## src/rtl/spi_txn_arbiter.sv

```systemverilog
// Round-robin arbiter that serialises byte transactions from NUM_REQ requesters onto one SPI master.
// Define SPI_ARB_FIXED_PRIO_EN to switch to fixed priority, where the lowest index wins.
module spi_txn_arbiter #(
    parameter int NUM_REQ     = 3,
    parameter int XFER_CYCLES = 8
) (
    input  logic                   SCLK,
    input  logic                   reset,
    input  logic [NUM_REQ-1:0]     req,
    input  logic [8*NUM_REQ-1:0]   req_data,
    input  logic [2*NUM_REQ-1:0]   req_slave,
    output logic [NUM_REQ-1:0]     gnt,
    output logic                   mst_start,
    output logic [1:0]             mst_slave_select,
    output logic [7:0]             mst_tx_data,
    input  logic [7:0]             mst_rx_data,
    output logic                   rsp_valid,
    output logic [1:0]             rsp_id,
    output logic [7:0]             rsp_data,
    output logic                   rsp_err,
    output logic                   busy
);

    localparam int CW = $clog2(XFER_CYCLES) + 1;

    typedef enum logic [1:0] {IDLE, START, XFER, DONE} state_t;

    state_t          state_reg;
    logic [CW-1:0]   count_reg;
    logic [1:0]      id_reg;
    logic            err_reg;

    logic [7:0]      data_arr  [4];
    logic [1:0]      slave_arr [4];
    logic [3:0]      req_ext;
    logic [3:0]      onehot;
    logic            found;
    logic [1:0]      winner;

    // Pad per-requester lanes to four so a 2-bit winner index always selects cleanly.
    generate
        for (genvar gi = 0; gi < 4; gi++) begin : g_lane
            if (gi < NUM_REQ) begin : g_used
                assign data_arr[gi]  = req_data[8*gi +: 8];
                assign slave_arr[gi] = req_slave[2*gi +: 2];
            end else begin : g_pad
                assign data_arr[gi]  = 8'h00;
                assign slave_arr[gi] = 2'd0;
            end
        end
    endgenerate

    assign req_ext = 4'(req);
    assign onehot  = 4'b0001 << winner;

`ifdef SPI_ARB_FIXED_PRIO_EN
    always_comb begin
        found  = 1'b0;
        winner = 2'd0;
        for (int k = NUM_REQ - 1; k >= 0; k--) begin
            if (req_ext[2'(k)]) begin
                found  = 1'b1;
                winner = 2'(k);
            end
        end
    end
`else
    logic [1:0] last_reg;
    int         cand;

    // Search begins just past the previous winner and wraps once around.
    always_comb begin
        found  = 1'b0;
        winner = 2'd0;
        cand   = 0;
        for (int k = 0; k < NUM_REQ; k++) begin
            cand = int'(last_reg) + 1 + k;
            if (cand >= NUM_REQ)
                cand = cand - NUM_REQ;
            if (!found && req_ext[2'(cand)]) begin
                found  = 1'b1;
                winner = 2'(cand);
            end
        end
    end

    always_ff @(posedge SCLK or posedge reset) begin
        if (reset)
            last_reg <= 2'(NUM_REQ - 1);
        else if (state_reg == IDLE && found)
            last_reg <= winner;
    end
`endif

    always_ff @(posedge SCLK or posedge reset) begin
        if (reset) begin
            state_reg        <= IDLE;
            count_reg        <= '0;
            id_reg           <= 2'd0;
            err_reg          <= 1'b0;
            gnt              <= '0;
            mst_start        <= 1'b0;
            mst_slave_select <= 2'd0;
            mst_tx_data      <= 8'h00;
            rsp_valid        <= 1'b0;
            rsp_id           <= 2'd0;
            rsp_data         <= 8'h00;
            rsp_err          <= 1'b0;
            busy             <= 1'b0;
        end else begin
            gnt       <= '0;
            mst_start <= 1'b0;
            rsp_valid <= 1'b0;
            case (state_reg)
                IDLE: begin
                    if (found) begin
                        gnt              <= onehot[NUM_REQ-1:0];
                        id_reg           <= winner;
                        err_reg          <= (slave_arr[winner] == 2'd3);
                        mst_slave_select <= slave_arr[winner];
                        mst_tx_data      <= data_arr[winner];
                        busy             <= 1'b1;
                        state_reg        <= START;
                    end
                end
                START: begin
                    if (err_reg) begin
                        mst_slave_select <= 2'd0;
                        mst_tx_data      <= 8'h00;
                        state_reg        <= DONE;
                    end else begin
                        mst_start <= 1'b1;
                        count_reg <= '0;
                        state_reg <= XFER;
                    end
                end
                XFER: begin
                    count_reg <= count_reg + 1'b1;
                    if (count_reg == CW'(XFER_CYCLES - 1)) begin
                        mst_slave_select <= 2'd0;
                        mst_tx_data      <= 8'h00;
                        state_reg        <= DONE;
                    end
                end
                DONE: begin
                    rsp_valid <= 1'b1;
                    rsp_id    <= id_reg;
                    rsp_err   <= err_reg;
                    rsp_data  <= err_reg ? 8'hFF : mst_rx_data;
                    busy      <= 1'b0;
                    state_reg <= IDLE;
                end
                default: state_reg <= IDLE;
            endcase
        end
    end

endmodule
```

## config.mk

```make
export PLATFORM = asap7
export DESIGN_NAME = spi_txn_arbiter
export DESIGN_NICKNAME = d
export VERILOG_FILES = /design/src/rtl/spi_txn_arbiter.sv
export SDC_FILE = /design/constraint.sdc
export NUM_CORES = 1
export LEC_CHECK = 0
export BUFFER_PORTS_ARGS = -buffer_cell BUFx4_ASAP7_75t_R
export CORE_MARGIN = 0.5
export CORE_UTILIZATION = 57
export CORNER = TC
export CTS_CLUSTER_SIZE = 28
export DETAILED_ROUTE_END_ITERATION = 16
export PLACE_DENSITY = 0.95
export SLEW_MARGIN = 20
export SYNTH_ARGS = -nofsm -noshare
export SYNTH_HDL_FRONTEND = slang
export SYNTH_SLANG_ARGS = --single-unit
```

## constraint.sdc

```tcl
# times in ps, capacitances in fF
create_clock -name SCLK -period 690 [get_ports SCLK]
set_input_delay 138 -clock SCLK [delete_from_list [all_inputs] [get_ports SCLK]]
set_output_delay 138 -clock SCLK [all_outputs]
set_load 1 [all_outputs]
```

==> results of run 1 <==
[worst register-to-register path: stages (launching register included)]
cell         delay, ps
DFFASRHQNx1        100
INVx3               17
OR3x1               56
NAND3x1             81
AO211x2             46
AO32x2              28
[cell usage in the layout (no fill, tap or decap), types with 3 or more instances in the layout]
cell         synthesis  layout
AO32x1               8       8
DFFASRHQNx1         37      37
BUFx2                4       6
BUFx4                0      69
AO211x2              9       9
OR3x1               15      15
NAND2x1              7       7
AND2x2               3       3
OR2x2               11      11
AO32x2               3       3
OAI21x1              6       6
OA21x2              15      15
TIEHIx1              1      37
AND4x1              10      10
INVx1               39      39
AO21x1               6       6
[worst max-delay path by stage]
stage	from	to	slack, ps	cells past startpoint
after global routing	req[0]	mst_slave_select[0]	338	6
final	req[0]	mst_tx_data[5]	342	6
after global placement	req[0]	err_reg	293	6
after detailed placement	req[0]	mst_tx_data[5]	286	6
after CTS	req[0]	mst_tx_data[5]	343	6
after floorplan	req[1]	mst_tx_data[2]	380	6
[cell families (layout without fill, tap and decap cells)]
family,after synthesis,after routing,share of synthesized area [%]
other,1,37,0.147
DFF,37,37,47.2
buffers and inverters,54,120,10.2
xor gates and xnor gates,1,1,0.540
AOI/OAI and AO/OA,56,56,25.6
and+or+nand+nor,52,52,16.3
[routing by layer]
metal / part of all wire, % / up-vias / track usage [%]
M1: - / 847 / -
M2: 33 / 1188 / 24.2
M3: 52 / 167 / 22.6
M4: 9.9 / 37 / 2.96
M5: 4.7 / 0 / 4.19
M6: 0 / 0 / 0
M7: 0 / - / 0
[area by class of cell]
cell class                 count  area [um^2]
multi-input combinational    109         12.6
tap                           52         1.52
inverter                      42         1.90
clock buffer                   8        0.846
sequential                    37         14.0
fill                         228         10.4
tie                           37         1.62
timing repair buffer          70         7.13
[per-stage QoR]
step / hold WS, ps / total power [mW] / std cells
after floorplan: 57.1 / 0.245 / 237
after global placement: 58.9 / 0.290 / 347
after CTS: 59.6 / 0.334 / 355
final: 59.0 / 0.334 / 355
after global routing: 60.6 / 0.344 / 355
after detailed placement: 61.2 / 0.294 / 347
[power groups by stage]
| stage | registers, mW | logic, mW | clock network (mW) |
|---|---|---|---|
| floorplan | 0.117 | 0.128 | 0 |
| detailed placement | 0.124 | 0.170 | 0 |
| CTS | 0.122 | 0.170 | 0.0413 |
| global route | 0.124 | 0.177 | 0.0428 |
| finish | 0.122 | 0.170 | 0.0412 |
| global placement | 0.124 | 0.166 | 0 |
==> summary.md, run 1 <==
| Metric | Value |
|---|---|
| Clock Sinks | 37 |
| Share of cells above drive strength 1 | 42.6% |
| Worst Hold Path EP | id_reg[1] |
| Worst path cell trace | BUFx4, NOR2x1, OR3x1, NAND3x1, AO211x2, AO32x2 |
| Path depth of the worst reg2reg path | 5 |
| Fraction of registers with async set/reset | 100% |
| Critical path buffer and inverter count | 1 |
| Setup WS pre-CTS | 286 ps |
| Util after Layout | 79.2% |
| Num rows | 26 |
| Worst setup SP type | input pin |
| Area leader, netlist | DFFASRHQNx1 |
| WP data arrival | 383 ps |
| CTS Buffer Depth | 2 |
| Crit path max-delay family | simple AND/OR/NAND/NOR gates |
| H-tree level count | 2 |
| Clock transition at the registers of the reported paths | 33 ps |
| Slowest library cell on the worst path | NAND3x1 |
| Psw | 0.117 mW |
| Fin crit period | 348 ps |
| PwrDens | 8420 mW/mm^2 |
| Hold-fix buffers, CTS | 0 |
| Final WL | 573 um |
| DR iter-0 viols | 26 |
| Die height | 8.22 um |
| M4 wire length | 57 um |
| Finished Cell Area | 39.6 um^2 |
| Top_reg_cell synth | DFFASRHQNx1 |
| Post-synthesis cell count | 201 |
| Wire length on M3 | 297 um |
| Critical path required time | 725 ps |
| Endpoint class of the critical path | flip-flop |
| RSZ-0062 raised after global routing | false |
| Final slew viol count | 0 |
| Clock Latency Late Sink | 52 ps |
| GP Congestion | 0.529 |
| IO buf count | 69 |
| Sequential element share of the synthesized area | 47.2% |
| ANT nets after route | 0 |
| Unique masters post-synth | 31 |
| Slew HR | 52.2% |
| Layout net count | 345 |
| DP Area | 38.8 um^2 |
| Vias/cell | 6.31 |
| Synth Warn # | 1 |
| Share of total power in the clock network | 12.3% |
| Clock root buffer | BUFx2 |
| Top-count cell post-synth | INVx1 |
| Switching fraction of total power | 35.1% |
| GR Overflow Total | 0 |
| Die area | 67.5 um^2 |
| Fmax | 2.87 GHz |
| Die X | 8.22 um |
| Worst-margin pin slew | 153 ps |
| Hold Path Depth | 1 |
| WS Path Type | input pin to flip-flop |
| Flop pwr share | 36.6% |
| Status | complete, no violations |
| Worst clock skew | 4.50 ps |
| Via count | 2,239 |
| Reg2Reg Capture Point | mst_tx_data[5] |
| Antenna diode count | 0 |
| Number of global-route vias before repair | 2,145 |
| Core area | 50.0 um^2 |
| Fin. Hold Viols | 0 |
| WL M2 | 191 um |
| Worst setup margin | 342 ps |
| Crit Path Max Fanout | 11 |
| First-pass DRT Iterations | 3 |
| Max-cap violation count | 0 |
| Maximum VDD drop | 1.92 mV |
| Syn Std Cell Area | 29.7 um^2 |
| FF+latch count, synth | 37 |
| FF-to-FF Start | last_reg[0] |
| Inserted Clock Buffers | 5 |
| Critical Path Max Stage Delay | 76 ps |
| PostCTS Resize Cnt | 0 |
| Worst Hold Class | flip-flop to flip-flop |
| Synth area leaders | DFFASRHQNx1, AO211x2, INVx1 |
| Most instantiated cells after synthesis | INVx1, DFFASRHQNx1, OA21x2, OR3x1, OR2x2 |
| Setup Fix Bufs, Post-CTS | 0 |
| Drt wl/cell | 1.61 um |
| Syn_area_per_cell | 0.148 um^2 |
| Synth top area share | 47.2% |
| Share of total power in combinational logic | 51.0% |
| Area growth syn-to-layout | 33.4% |
| DRC violations left | 0 |
| I/O pin total | 70 |
| Final TNS setup | 0 ps |
| Largest net degree at the start of global routing | 31 |
| Hold Path Origin | id_reg[1] |
| Leak | 27.2 nW |
| Part of the cycle the worst path needs | 50.5% |
| GRT Resource Usage Total | 11.0% |
| CTS tree | done |
| HPWL after DPL | 460 um |
| Global-route wire length before repair | 930 um |
| Finish-stage setup viols | 0 |
| Pint | 0.217 mW |
| R2r setup slk | 346 ps |
| Initial Util | 59.3% |
No activity file was read; power rests on OpenSTA's default activity.
==> run 2: changes to the inputs <==
Settings changed: CORE_UTILIZATION 57 to 47, PLACE_DENSITY 0.95 to 0.85.
Clock period 690 ps to 290 ps, I/O delays scaled along.
==> summary.md, run 2 (synthesis results as in run 1) <==
| Metric | Value |
|---|---|
| Clock Latency Late Sink | 52 ps (about the same) |
| Setup WS pre-CTS | 6.01 ps (-280 ps) |
| Leak | 28.5 nW (+4.8%) |
| Slew HR | 64.1% (+12 points) |
| Share of cells above drive strength 1 | 44.7% (+2.2 points) |
| ANT nets after route | 0 (unchanged) |
| DR iter-0 viols | 48 (+85%) |
| Finish-stage setup viols | 0 (unchanged) |
| Setup Fix Bufs, Post-CTS | 0 (unchanged) |
| Status | complete, no violations |
| Slowest library cell on the worst path | DFFASRHQNx1 |
| Num rows | 29 (+12%) |
| CTS tree | done |
| Worst setup margin | 13.5 ps (-328 ps) |
| Initial Util | 48.1% (-11 points) |
| Hold-fix buffers, CTS | 0 (unchanged) |
| Die height | 8.95 um (+8.9%) |
| Worst setup SP type | flip-flop |
| Inserted Clock Buffers | 5 (unchanged) |
| FF-to-FF Start | last_reg[1] |
| Area growth syn-to-layout | 37.4% |
| Final slew viol count | 0 (unchanged) |
| Clock root buffer | BUFx2 |
| Worst clock skew | 4.51 ps (+0.00586 ps) |
| Antenna diode count | 0 (unchanged) |
| GP Congestion | 0.501 (-5.4%) |
| Fill cells | 310 (+36%) |
| Number of global-route vias before repair | 2,124 (-0.98%) |
| Part of the cycle the worst path needs | 95.3% |
| GRT Resource Usage Total | 9.20% (-1.8 points) |
| Via count | 2,271 (+1.4%) |
| Vias/cell | 6.12 (-2.9%) |
| WS Path Type | flip-flop to flip-flop |
| RSZ-0062 raised after global routing | false |
| Die area | 80.0 um^2 (+19%) |
| Clock transition at the registers of the reported paths | 34 ps (about the same) |
| Worst Hold Class | input pin to asynchronous set/reset pin |
| R2r setup slk | 13 ps (-333 ps) |
| Maximum VDD drop | 4.45 mV (+130%) |
| Worst-margin pin slew | 115 ps (-38.2 ps) |
| Drt wl/cell | 1.56 um (-3.5%) |
| Largest net degree at the start of global routing | 21 (-32%) |
| Layout net count | 355 (+2.9%) |
| GR Overflow Total | 0 (unchanged) |
| Endpoint class of the critical path | flip-flop |
| CTS Buffer Depth | 2 (unchanged) |
| Die X | 8.95 um (+8.9%) |
| PwrDens | 20,000 mW/mm^2 (+140%) |
| Fin crit period | 277 ps |
| DRC violations left | 0 (unchanged) |
| Global-route wire length before repair | 923 um (-0.75%) |
| Worst Setup SP | last_reg[1] |
| Final WL | 578 um (+0.87%) |
| Critical path required time | 325 ps (-400 ps) |
| Clock Sinks | 37 (unchanged) |
| HPWL after DPL | 457 um (-0.59%) |
| Most common cell after layout, fill and taps aside | BUFx4 |
| Worst path cell trace | INVx2, OR3x1, BUFx3, AND4x1, AO211x2, AO32x1 |
| Path depth of the worst reg2reg path | 6 (+1) |
| First-pass DRT Iterations | 3 (unchanged) |
| Crit Path Max Fanout | 10 (-1) |
| I/O pin total | 70 (unchanged) |
| IO buf count | 69 (unchanged) |
| Fmax | 3.62 GHz |
| Max-cap violation count | 0 (unchanged) |
| PostCTS Resize Cnt | 0 (unchanged) |
| H-tree level count | 2 (unchanged) |
| Core area | 61.7 um^2 (+23%) |
| Fin. Hold Viols | 0 (unchanged) |
| Final TNS setup | 0 ps (unchanged) |
| Most frequent cells in the layout | BUFx4, INVx1, DFFASRHQNx1, TIEHIx1 |
| Critical Path Max Stage Delay | 84 ps (+8 ps) |
| Reg2Reg Capture Point | mst_slave_select[0] |
| WP data arrival | 312 ps (-71 ps) |
-- run 2: where the power goes --
| part | internal, mW | switching, mW | total (mW) |
|---|---|---|---|
| logic | 0.240 | 0.202 | 0.443 |
| clock network | 0.0497 | 0.0484 | 0.0981 |
| registers | 0.242 | 0.0336 | 0.276 |
-- run 2: how the worst max path moves through the flow --
stage	slack [ps]	end
finish	13	mst_slave_select[0]
global route	7	mst_tx_data[7]
CTS	5	mst_slave_select[0]
detailed placement	6	mst_tx_data[2]
global placement	12	err_reg
floorplan	41	mst_tx_data[2]
-- run 2: through the flow --
step	total power, mW	area (um^2)	util, %	hold slack (ps)	std cells
global route	0.842	40.8	66.1	24.8	371
floorplan	0.584	31.3	-	57.1	237
detailed placement	0.719	39.8	64.5	60.9	363
global placement	0.711	39.8	64.5	58.7	363
CTS	0.814	40.7	65.9	26.8	371
finish	0.816	40.8	66.1	25.7	371
-- run 2: critical path, delay by kind of cell (launching register included) --
kind | cells | cell delay, ps
buf+inv | 2 | 58
compound gates | 2 | 51
flops | 1 | 84
simple gates | 2 | 66
-- run 2: area by class of cell --
cell class,instances,area [um^2],area share (%)
multi-input combinational,109,12.7,31.2
tap,58,1.69,4.15
tie,37,1.62,3.97
clock buffer,8,0.846,2.07
sequential,37,14.0,34.4
timing repair buffer,80,8.00,19.6
inverter,42,1.90,4.65
-- run 2: per-layer routing --
| metal | GRT usage [%] | wire length, um | up-vias |
|---|---|---|---|
| M7 | 0 | 0 | - |
| M6 | 0 | 0 | 0 |
| M5 | 2.96 | 27 | 0 |
| M4 | 3.00 | 67 | 41 |
| M3 | 18.9 | 286 | 155 |
| M2 | 20.0 | 197 | 1209 |
| M1 | - | - | 866 |
==> run 3: changes to the inputs <==
==> constraint.sdc (replaced) <==
# times in ps, capacitances in fF
create_clock -name SCLK -period 290 [get_ports SCLK]
set_input_delay 0 -clock SCLK [delete_from_list [all_inputs] [get_ports SCLK]]
set_output_delay 0 -clock SCLK [all_outputs]
set_load 1 [all_outputs]
==> summary.md, run 3 (synthesis results as in run 1) <==
| Metric | Value |
|---|---|
| HPWL after DPL | 455 um (-0.39%) |
| First-pass DRT Iterations | 3 (unchanged) |
| Clock root buffer | BUFx2 |
| Status | complete, no violations |
| Worst-margin pin slew | 149 ps (+33.9 ps) |
| Slowest library cell on the worst path | DFFASRHQNx1 |
| Finish-stage setup viols | 0 (unchanged) |
| Layout net count | 381 (+7.3%) |
| Number of global-route vias before repair | 2,311 (+8.8%) |
| WS Path Type | flip-flop to flip-flop |
| Final slew viol count | 0 (unchanged) |
| CTS tree | done |
| Multi-input gate area | 12.7 um^2 (unchanged) |
| Initial Util | 48.1% (unchanged) |
| Endpoint class of the critical path | flip-flop |
| Clock Sinks | 37 (unchanged) |
| Via count | 2,390 (+5.2%) |
| Die height | 8.95 um (unchanged) |
| Setup WS pre-CTS | 7.32 ps (+1.31 ps) |
| Worst Hold Class | input pin to asynchronous set/reset pin |
| ANT nets after route | 0 (unchanged) |
| Die X | 8.95 um (unchanged) |
| Final TNS setup | 0 ps (unchanged) |
| PwrDens | 19,300 mW/mm^2 (-3.8%) |
| Highest Signal Layer | M5 |
| Share of cells above drive strength 1 | 49.0% (+4.2 points) |
| Worst setup SP type | flip-flop |
| GRT Resource Usage Total | 9.91% (+0.72 points) |
| Worst clock skew | 4.64 ps (+0.133 ps) |
| Area growth syn-to-layout | 43.8% |
| H-tree level count | 2 (unchanged) |
| Clock Latency Late Sink | 52 ps (about the same) |
| Worst setup margin | 12.1 ps (-1.39 ps) |
| Fin crit period | 278 ps (+1.39 ps) |
| Worst path cell trace | INVx2, OR3x1, BUFx3, AND4x1, AO211x2, AO32x1 |
| I/O pin total | 70 (unchanged) |
| # placed instances | 363 (unchanged) |
| Slew HR | 53.5% (-11 points) |
| Antenna diode count | 0 (unchanged) |
| Largest net degree at the start of global routing | 22 (+4.8%) |
| Util after Layout | 69.2% (+3.1 points) |
| Vias/cell | 6.02 (-1.7%) |
| Critical Path Max Stage Delay | 83 ps (about the same) |
| IO buf count | 69 (unchanged) |
| Core area | 61.7 um^2 (unchanged) |
| Max-cap violation count | 0 (unchanged) |
| Fin cells | 397 (+7.0%) |
| Die area | 80.0 um^2 (unchanged) |
| Crit Path Max Fanout | 10 (unchanged) |
| Register area | 14.0 um^2 (unchanged) |
| Leak | 30.3 nW (+6.3%) |
| GR Overflow Total | 0 (unchanged) |
| WP data arrival | 312 ps (about the same) |
| Inserted Clock Buffers | 5 (unchanged) |
| DR iter-0 viols | 41 (-15%) |
| Crit path max-delay family | flip-flops |
| DRC violations left | 0 (unchanged) |
| Num rows | 29 (unchanged) |
| Fmax | 3.60 GHz (-0.50%) |
| Critical path required time | 324 ps (about the same) |
| Finished Cell Area | 42.7 um^2 (+4.6%) |
| Fin. Hold Viols | 0 (unchanged) |
| CTS Buffer Depth | 2 (unchanged) |
| Critical path buffer and inverter count | 2 (unchanged) |
| GP Congestion | 0.496 (-0.94%) |
| Setup Fix Bufs, Post-CTS | 0 (unchanged) |
| Most frequent cells in the layout | BUFx4, INVx1, DFFASRHQNx1, TIEHIx1, BUFx2 |
| RSZ-0062 raised after global routing | false |
| Drt wl/cell | 1.53 um (-1.7%) |
| WL M2 | 206 um (+4.6%) |
| Clock transition at the registers of the reported paths | 33 ps (about the same) |
| Maximum VDD drop | 5.03 mV (+13%) |
| Wire length on M3 | 311 um (+8.7%) |
| M4 wire length | 59 um (-12%) |
| Part of the cycle the worst path needs | 95.8% (+0.48 points) |
| Global-route wire length before repair | 999 um (+8.2%) |
| DP Area | 39.8 um^2 (unchanged) |
| Final WL | 608 um (+5.2%) |
| Fill cells | 294 (-5.2%) |
| Most common cell after layout, fill and taps aside | BUFx4 |
==> run 3: changes by cell type in the layout (fill, tap and decap cells not counted), sizes merged <==
cell  before  now
BUF       88  114
==> run 3: cell type report <==
cell class / instances / share of cell area (%)
multi-input cells: 109 / 29.8
flip-flops and latches: 37 / 32.9
inverters: 42 / 4.44
tie cells: 37 / 3.79
well taps: 58 / 3.96
clock buffers: 8 / 1.98
repair buffers: 106 / 23.2
==> run 3: through the flow <==
step | hold slack [ps] | power [mW]
detailed placement | 47.3 | 0.720
finish | 0.695 | 0.822
global placement | 48.0 | 0.712
CTS | 0.0382 | 0.819
floorplan | 29.3 | 0.584
global route | 0.0198 | 0.850
==> run 3: where the power goes <==
group	leakage, nW	internal [mW]	total, mW	switching, mW
sequential	6.35	0.242	0.275	0.0329
combinational	22.9	0.246	0.449	0.203
clock	1.02	0.0497	0.0984	0.0487
total	30.3	0.538	0.822	0.284
==> run 3: final timing paths <==
check	slack (ps)	end	cells after the start	start
setup reg to reg	12	err_reg	6	last_reg[1]
setup / recovery	12	err_reg	6	last_reg[1]
min in group SCLK	2	mst_tx_data[7]	3	req_data[23]
hold reg to reg	59	id_reg[1]	1	id_reg[1]
max in group asynchronous	188	rsp_data[2]	4	reset
hold / removal	0.7	mst_tx_data[6]	3	reset
==> run 3: worst reg2reg max path, stage by stage, from the launching register on <==
cell	delay (ps)
DFFASRHQNx1	83
INVx2	26
OR3x1	31
BUFx3	33
AND4x1	35
AO211x2	27
AO32x1	25
==> run 3: timing repair <==
action                     CTS  global route
hold buffers                23             3
hold endpoints to repair    32             2
setup endpoints to repair    0             9
resized for setup            0             1
==> run 3: routing by layer <==
metal / GRT usage (%) / vias to the layer above
M6: 0 / 0
M7: 0 / -
M4: 2.37 / 40
M1: - / 918
M5: 3.35 / 0
M2: 20.8 / 1257
M3: 21.5 / 175
